File: src/rtl/paralelo_serial_tx_pkg.sv
// Shared definitions for the serial link: symbol width, the COM idle /
// alignment symbol, the transmitter/receiver state enum and the default
// number of sync symbols sent after reset.
package paralelo_serial_tx_pkg;

  localparam int SYMBOL_BITS = 8;
  localparam logic [SYMBOL_BITS-1:0] COM_SYMBOL = 8'hBC;
  localparam int DEFAULT_SYNC_COUNT = 4;

  typedef enum logic {
    SYNC   = 1'b0,
    ACTIVE = 1'b1
  } tx_state_e;

endpackage

File: src/rtl/paralelo_serial_tx.sv
// Byte-to-bitstream serializer, MSB first, one bit per clk_32f cycle.
// After reset it emits SYNC_COUNT COM symbols so the receiver can lock,
// then accepts bytes through a ready/valid handshake; empty slots carry COM.
//
// Ports:
//   clk_32f   - bit clock
//   reset     - synchronous, active-high
//   data_in   - byte to transmit
//   valid_in  - data_in holds a valid byte
//   ready_out - one-cycle pulse in the last bit of each slot that may take
//               a byte; byte accepted on valid_in && ready_out
//   data_out  - registered serial bitstream
//   tx_active - current symbol in the shift slot is data, not COM
//               (leads data_out by one cycle)
module paralelo_serial_tx #(
  parameter int SYNC_COUNT = paralelo_serial_tx_pkg::DEFAULT_SYNC_COUNT,
  parameter logic [paralelo_serial_tx_pkg::SYMBOL_BITS-1:0] COM_SYMBOL =
    paralelo_serial_tx_pkg::COM_SYMBOL
) (
  input  logic       clk_32f,
  input  logic       reset,
  input  logic [7:0] data_in,
  input  logic       valid_in,
  output logic       ready_out,
  output logic       data_out,
  output logic       tx_active
);

  import paralelo_serial_tx_pkg::*;

  localparam int BW = $clog2(SYMBOL_BITS);
  localparam int SW = (SYNC_COUNT > 1) ? $clog2(SYNC_COUNT) : 1;
  localparam logic [BW-1:0] LAST_BIT  = BW'(SYMBOL_BITS - 1);
  localparam logic [BW-1:0] BIT_ONE   = BW'(1);
  localparam logic [SW-1:0] SYNC_LAST = SW'(SYNC_COUNT - 1);
  localparam logic [SW-1:0] SYNC_ONE  = SW'(1);

  tx_state_e              state, state_nxt;
  logic [BW-1:0]          bit_cnt;
  logic [SW-1:0]          sync_cnt, sync_cnt_nxt;
  logic [SYMBOL_BITS-1:0] cur_sym, cur_sym_nxt;
  logic                   sym_is_data, sym_is_data_nxt;
  logic                   boundary;

  assign boundary  = (bit_cnt == LAST_BIT);
  // The last sync slot already behaves like ACTIVE so the first data byte
  // can follow the final COM with no gap.
  assign ready_out = boundary && (state == ACTIVE || sync_cnt == SYNC_LAST);
  assign tx_active = sym_is_data;

  always_comb begin
    state_nxt       = state;
    sync_cnt_nxt    = sync_cnt;
    cur_sym_nxt     = cur_sym;
    sym_is_data_nxt = sym_is_data;
    if (boundary) begin
      if (ready_out) begin
        state_nxt = ACTIVE;
        if (valid_in) begin
          cur_sym_nxt     = data_in;
          sym_is_data_nxt = 1'b1;
        end else begin
          cur_sym_nxt     = COM_SYMBOL;
          sym_is_data_nxt = 1'b0;
        end
      end else begin
        sync_cnt_nxt    = sync_cnt + SYNC_ONE;
        cur_sym_nxt     = COM_SYMBOL;
        sym_is_data_nxt = 1'b0;
      end
    end
  end

  always_ff @(posedge clk_32f) begin
    if (reset) begin
      state       <= SYNC;
      bit_cnt     <= '0;
      sync_cnt    <= '0;
      cur_sym     <= COM_SYMBOL;
      sym_is_data <= 1'b0;
      data_out    <= 1'b0;
    end else begin
      state       <= state_nxt;
      sync_cnt    <= sync_cnt_nxt;
      cur_sym     <= cur_sym_nxt;
      sym_is_data <= sym_is_data_nxt;
      bit_cnt     <= bit_cnt + BIT_ONE;
      // MSB first: bit_cnt 0 selects bit 7.
      data_out    <= cur_sym[LAST_BIT - bit_cnt];
    end
  end

endmodule

File: config.mk
export PLATFORM = ihp-sg13g2
export DESIGN_NAME = paralelo_serial_tx
export DESIGN_NICKNAME = d
export VERILOG_FILES = /design/src/rtl/paralelo_serial_tx_pkg.sv /design/src/rtl/paralelo_serial_tx.sv
export SDC_FILE = /design/constraint.sdc
export NUM_CORES = 1
export LEC_CHECK = 0
export BUFFER_PORTS_ARGS = -buffer_cell sg13g2_buf_2
export CAP_MARGIN = 20
export CORE_AREA = 24 24 87 90
export DETAILED_ROUTE_END_ITERATION = 7
export DIE_AREA = 0 0 111 114
export PLACE_DENSITY = 0.6
export SETUP_SLACK_MARGIN = 0.02
export SYNTH_ARGS = -nofsm -noshare
export SYNTH_HDL_FRONTEND = slang
export SYNTH_SLANG_ARGS = --single-unit
File: constraint.sdc
create_clock -name clk_32f -period 3 [get_ports clk_32f]
set_clock_uncertainty 0.15 [all_clocks]
set_input_delay 0.6 -clock clk_32f [delete_from_list [all_inputs] [get_ports clk_32f]]
set_output_delay 0.6 -clock clk_32f [all_outputs]
set_load 0.01 [all_outputs]
; Word-level counts from Yosys, hierarchy flattened
; Index checks and enable logic that the tools add are counted.
[totals]
in_bits = 11
regBits = 16
wordCells = 23
out_inout_bits = 3
[classes]
eq_ne = 2
addsub = 3
n_reduce_logical = 4
muxes = 6
order_cmp = 1
n_bitwise = 1
[ops]
columns = cell, count
row1 = $mux W8, 2
row2 = $lt A3 B4 Y1 const B, 1
row3 = $reduce_and A2 Y1, 2
row4 = $add A3 B1 Y3 const B, 1
row5 = $bmux W1 S3, 1
row6 = $eq A3 B3 Y1 const B, 1
row7 = $mux W1, 3
row8 = $sub A3 B3 Y3 const A, 1
row9 = $add A2 B1 Y2 const B, 1
row10 = $eq A2 B2 Y1 const B, 1
row11 = $logic_and A1 B1 Y1, 1
row12 = $logic_or A1 B1 Y1, 1
row13 = $not A1 Y1, 1

; Logic depth before layout (Yosys ltp)
; Gate-level depths: netlist of run 1.
[depth]
ltp_word = 5
mapped_depth = 5
depth_no_buf = 3

; Least setup slack after synthesis of run 1
; Ideal clock, no wire load.
[synth_path]
kind = reg-to-output
from = register bit_cnt[0]
to = output ready_out
path_buffers = 2
path_slack_ps = 1648
stages_incl_launch_ff = 5
arrival_ps = 602
required_ps = 2250
cell_sequence = dfrbpq_1 > buf_16 > and3_1 > buf_8 > and2_1
[synth_via]
elab_chain_cells = 2
[synth_lines]
columns = item, line_no
row1 = start: declaration, paralelo_serial_tx.sv:39  ; logic [BW-1:0] bit_cnt;
row2 = start signal: assignment, paralelo_serial_tx.sv:87  ; bit_cnt <= bit_cnt + BIT_ONE;
row3 = $eq A3 B3 Y1, paralelo_serial_tx.sv:45  ; assign boundary = (bit_cnt == LAST_BIT);
row4 = $logic_and A1 B1 Y1, paralelo_serial_tx.sv:48  ; assign ready_out = boundary && (state == ACTIVE || sync_cnt == SYNC_LAST);
row5 = end: declaration, paralelo_serial_tx.sv:24  ; output logic ready_out,
; Every way passes these cells.

; Final worst setup path of run 1
; Same ends and word-level chain as after synthesis.

==> results of run 1 <==
## synth_stat cells
master and count:
a21o_2 1, a21oi_1 7, a22oi_1 5, and2_1 1
and3_1 1, and3_2 1, and4_1 1, buf_1 2
buf_16 1, buf_2 1, buf_8 1, dfrbpq_1 16
inv_1 3, mux2_2 2, mux4_1 1, nand2_1 5
nand3_1 3, nand4_1 3, nor2_1 10, nor2b_1 1
nor3_1 6, nor3_2 1, nor4_1 1, tiehi 1
xnor2_1 1, xor2_1 1
## report_power, final
group	internal [W]	switching, W	total (W)
Clock	0.0000329	0.0000450	0.0000779
Combinational	0.0000102	0.00000878	0.0000190
Sequential	0.000283	0.00000419	0.000287
Total	0.000326	0.0000579	0.000384
## final timing paths
path,cells after the start,endpoint,slack [ns]
hold reg to reg,2,cur_sym[1],0.15
hold / removal,2,cur_sym[1],0.15
setup / recovery,3,ready_out,1.34
setup reg to reg,4,cur_sym[2],1.72
## cell families (layout without fill, tap and decap cells)
group | Yosys count | after routing | share of synthesized area (%)
buffers and inverters | 8 | 25 | 7.52
AOI/OAI and AO/OA | 13 | 13 | 9.14
other | 1 | 16 | 0.501
muxes | 3 | 3 | 5.39
and+or+nand+nor | 34 | 34 | 21.3
DFF | 16 | 16 | 54.1
xor gates and xnor gates | 2 | 2 | 2.01
## metal layers
layer / global-route usage [%] / vias to the layer above
Metal1: - / 334
Metal2: 7.52 / 277
Metal3: 4.69 / 8
Metal4: 0 / 0
Metal5: 0 / -
## flip-flops by register name, summed over array words and instances, names as in the netlist
| signal | flops |
|---|---|
| bit_cnt | 3 |
| cur_sym | 8 |
| data_out | 1 |
| state | 1 |
| sync_cnt | 2 |
| tx_active | 1 |
## worst max-delay path, cell delays in order (launching register included)
cell	delay [ns]
dfrbpq_1	0.29
and3_1	0.24
and2_1	0.11
buf_2	0.08
## per-stage QoR
stage	instance area (um^2)	instances	total power [W]	utilization, %
after global routing	1660	109	0.000403	43.6
after detailed placement	1610	104	0.000310	42.4
final	1660	109	0.000384	43.6
after CTS	1660	109	0.000388	43.6
after global placement	1610	104	0.000309	42.4
after floorplan	1560	92	0.000305	-
## final cells by class
cell class                      instances  area share (%)
Clock buffer                            5            2.74
Inverter                                3           0.986
Multi-Input combinational cell         52            33.1
Sequential cell                        16            47.3
Tie cell                               16            7.01
Timing Repair Buffer                   17            8.87
## placed cells by master, fill, tap and decap left out, drive strengths merged
cell type	count
nand3	3
mux4	1
nand4	3
a21o	1
and4	1
tiehi	16
nor3	7
and2	1
nor4	1
inv	3
xnor2	1
buf	22
nor2	10
a22oi	5
xor2	1
and3	2
mux2	2
nor2b	1
nand2	5
dfrbpq	16
a21oi	7
==> impl_metrics.env, run 1 <==
export IMPL_synth_seq_area_share_pct=54.1
export IMPL_status="finished, final reports clean"
export IMPL_num_antenna_cells=0
export IMPL_postSynthCellCount=77
export IMPL_cellLeakagePower_nw=135
export IMPL_worstSetupStartpointType="register"
export IMPL_finalSetupTns_ns=0
export IMPL_vias=619
export IMPL_ant_nets=0
export IMPL_worst_hold_slack_ns=0.149
export IMPL_start_util_pct=38.1
export IMPL_worst_slack_ns=1.34
export IMPL_timing_fmax_ghz=0.601
export IMPL_grt_overflow_total=0
export IMPL_synth_area_leaders="dfrbpq_1 (54%), nor2_1 (5.0%), a21oi_1 (4.4%)"
export IMPL_grt_max_degree=9
export IMPL_hold_class="reg2reg"
export IMPL_drt_initial_drc_count=58
export IMPL_clk_latency_ns=0.18
export IMPL_via_per_inst=5.68
export IMPL_final_max_slew_viol_count=0
export IMPL_cp_end_kind="output pin"
export IMPL_syn_area_um2=1450
export IMPL_path_class="reg2out"
export IMPL_finalHoldViolations=0
export IMPL_finalCritPeriodShare_pct=55.5
export IMPL_top_layer="Metal4"
export IMPL_final_net_count=122
export IMPL_cts_buffers=5
export IMPL_synthDistinctLibCells=26
export IMPL_final_setup_viol_count=0
export IMPL_yosysTopAreaCellShare_pct=54.1
export IMPL_cap_violations=0
export IMPL_wirelength_um=2310
export IMPL_post_cts_setup_buffer_count=0
export IMPL_die_h_um=114
export IMPL_grt_pass1_vias=632
export IMPL_drt_wirelength_per_cell_um=21.2
export IMPL_grt_pass1_wl_um=3750
export IMPL_wl_metal2_um=1230
export IMPL_r2r_start="bit_cnt[0]"
export IMPL_worstMarginPinSlew_ns=0.270
export IMPL_crit_fanout=8
export IMPL_cts_hold_buffers=0
export IMPL_ys_warn_count=1
export IMPL_powerDensity_nw_per_um2=232
export IMPL_required_ns=2.25
export IMPL_cts_root_buf="buf_2"
export IMPL_multiInputGateArea_um2=548
export IMPL_wl_metal4_um=35
export IMPL_dieArea_um2=12700
export IMPL_peakVddDrop_uv=1690
export IMPL_maxSlewHeadroom_pct=89.2
export IMPL_regArea_um2=784
export IMPL_yosys_register_bits=16
export IMPL_taps=0
export IMPL_cts_sinks=16
export IMPL_drt_first_pass_iters=4
export IMPL_rsz0062_at_grt="no"
export IMPL_dp_hpwl_um=1800
export IMPL_place_ws_ns=1.55
export IMPL_antenna_found_initial=0
export IMPL_startpoint="bit_cnt[0]"
export IMPL_track_usage_pct=2.96
export IMPL_io_buffers=13
export IMPL_drv_fanout=0
export IMPL_fill_cells=249
export IMPL_avgSynthCellArea_um2=18.8
export IMPL_min_from="cur_sym[1]"
export IMPL_wl_metal3_um=1040
export IMPL_syn_to_final_growth_pct=14.4
export IMPL_ctsResizeCount=0
export IMPL_clk_pin_slew_worst_paths_ns=0.05
export IMPL_rows=16
export IMPL_drc=0
export IMPL_clockBufferDepth=2
export IMPL_routabilityCongestion=0.508
export IMPL_fin_crit_ns=1.66
export IMPL_htreeDepth=2
export IMPL_final_layout_size_suffix_gt1_share_pct=21.1
export IMPL_yosysTopAreaCell="dfrbpq_1"
export IMPL_ios=14
export IMPL_core_area_um2=3800
export IMPL_fp_dieW_um=111
export IMPL_cts_tree="done"
export IMPL_arrival_ns=0.91
Note: power is estimated with default switching activity, not from simulation.
==> run 2: changes to the inputs <==
==> constraint.sdc (replaced) <==
create_clock -name clk_32f -period 1.6 [get_ports clk_32f]
set_clock_uncertainty 0.15 [all_clocks]
set_input_delay 0.32 -clock clk_32f [delete_from_list [all_inputs] [get_ports clk_32f]]
set_output_delay 0.32 -clock clk_32f [all_outputs]
set_load 0.01 [all_outputs]
==> impl_metrics.env, run 2 (synthesized netlist as in run 1, its figures left out) <==
export IMPL_rrSetupSlack_ns=0.36
export IMPL_routabilityCongestion=0.506
export IMPL_clk_latency_ns=0.19
export IMPL_p_int_w=0.000612
export IMPL_syn_to_final_growth_pct=15.4
export IMPL_via_per_inst=5.37
export IMPL_cp_end_kind="output pin"
export IMPL_post_cts_setup_buffer_count=0
export IMPL_cts_tree="done"
export IMPL_top_regs="cur_sym (8), bit_cnt (3), sync_cnt (2)"
export IMPL_final_max_slew_viol_count=0
export IMPL_drv_fanout=0
export IMPL_grt_max_degree=9
export IMPL_wirelength_um=2390
export IMPL_p_comb_share_pct=5.1
export IMPL_worst_r2r_path_depth=4
export IMPL_drt_first_pass_iters=4
export IMPL_timing_fmax_ghz=0.720
export IMPL_final_common_cell="buf_2"
export IMPL_grt_pass1_wl_um=3870
export IMPL_wl_metal3_um=1040
export IMPL_htreeDepth=2
export IMPL_pwr_share_clk_pct=20.3
export IMPL_drt_initial_drc_count=32
export IMPL_cts_buffers=5
export IMPL_finalSetupTns_ns=0
export IMPL_grt_overflow_total=0
export IMPL_ios=14
export IMPL_rsz0062_at_grt="no"
export IMPL_maxSlewHeadroom_pct=91.5
export IMPL_hold_depth=2
export IMPL_vias=596
export IMPL_track_usage_pct=2.97
export IMPL_crit_fanout=8
export IMPL_peakVddDrop_uv=1760
export IMPL_powerDensity_nw_per_um2=432
export IMPL_drc=0
export IMPL_dp_hpwl_um=1890
export IMPL_fill_cells=246
export IMPL_core_area_um2=3800
export IMPL_max_stage_delay_ns=0.30
export IMPL_antenna_found_initial=0
export IMPL_required_ns=1.13
export IMPL_p_switching_w=0.000110
export IMPL_regArea_um2=784
export IMPL_rows=16
export IMPL_arrival_ns=0.92
export IMPL_start_util_pct=38.1
export IMPL_path_cells="and3_1, and2_1, buf_2"
export IMPL_top_register="cur_sym"
export IMPL_wl_metal2_um=1350
export IMPL_largest_reg_flops=8
export IMPL_final_net_count=124
export IMPL_hold_class="reg2reg"
export IMPL_final_setup_viol_count=0
export IMPL_die_h_um=114
export IMPL_taps=0
export IMPL_cap_violations=0
export IMPL_cts_sinks=16
export IMPL_min_from="cur_sym[6]"
export IMPL_slowest_stage="dfrbpq_1"
export IMPL_num_antenna_cells=0
export IMPL_cellLeakagePower_nw=136
export IMPL_worstMarginPinSlew_ns=0.213
export IMPL_r2r_start="bit_cnt[0]"
export IMPL_holdPathEnd="cur_sym[6]"
export IMPL_sequentialPowerShare_pct=74.6
export IMPL_fp_dieW_um=111
export IMPL_worstSetupStartpointType="register"
export IMPL_ant_nets=0
export IMPL_final_cell_mix="buf_2 (18), dfrbpq_1 (16), tiehi (16)"
export IMPL_finalCritPeriodShare_pct=86.8
export IMPL_multiInputGateArea_um2=548
export IMPL_final_layout_size_suffix_gt1_share_pct=20.7
export IMPL_startpoint="bit_cnt[0]"
export IMPL_cts_hold_buffers=0
export IMPL_drt_wirelength_per_cell_um=21.5
export IMPL_ctsResizeCount=0
export IMPL_r2r_end="cur_sym[5]"
export IMPL_fin_crit_ns=1.39
export IMPL_status="finished, final reports clean"
export IMPL_dieArea_um2=12700
export IMPL_finalHoldViolations=0
export IMPL_cts_root_buf="buf_2"
export IMPL_clockBufferDepth=2
export IMPL_path_class="reg2out"
export IMPL_grt_pass1_vias=652
export IMPL_worst_hold_slack_ns=0.152
export IMPL_wl_metal4_um=0
export IMPL_switching_share_pct=15.2
export IMPL_io_buffers=13
export IMPL_clk_pin_slew_worst_paths_ns=0.05
-- run 2: changes by cell type in the layout (fill, tap and decap cells not counted), sizes merged --
| cell | change |
|---|---|
| buf | +2 |
-- run 2: final cells by class --
class | count | area share [%]
Clock buffer | 5 | 2.71
Inverter | 3 | 0.977
Multi-Input combinational cell | 52 | 32.8
Sequential cell | 16 | 46.9
Tie cell | 16 | 6.95
Timing Repair Buffer | 19 | 9.66
-- run 2: routing by layer --
metal	GRT usage [%]	up-vias	share of wire [%]
Metal1	-	337	-
Metal2	7.10	259	57
Metal3	5.06	0	43
Metal4	0	0	0
Metal5	0	-	0
-- run 2: power by group through the flow --
stage	Sequential [W]	Combinational [W]	Clock (W)
after floorplan	0.000543	0.0000299	0
after global placement	0.000545	0.0000358	0
after detailed placement	0.000546	0.0000360	0
after CTS	0.000538	0.0000361	0.000153
after global routing	0.000539	0.0000406	0.000171
final	0.000538	0.0000366	0.000146
-- run 2: how the worst max path moves through the flow --
stage	endpoint	slack (ns)	cells past startpoint
finish	ready_out	0.21	3
global route	ready_out	0.13	3
CTS	ready_out	0.20	3
detailed placement	cur_sym[5]	0.37	4
global placement	cur_sym[4]	0.41	4
floorplan	ready_out	0.53	4
-- run 2: critical path: cells and delay by family (launching register included) --
family | cells | cell delay, ns
flip-flops | 1 | 0.30
AND/OR/NAND/NOR | 2 | 0.36
buffers and inverters | 1 | 0.08
-- run 2: through the flow --
step                area, um^2  power, W  std cells  setup WS, ns  utilization, %
detailed placement        1630  0.000582        106         0.374            42.7
global placement          1630  0.000581        106         0.409            42.7
CTS                       1670  0.000727        111         0.203            43.9
global route              1670  0.000750        111         0.125            43.9
floorplan                 1560  0.000573         92         0.528               -
finish                    1670  0.000721        111         0.211            43.9
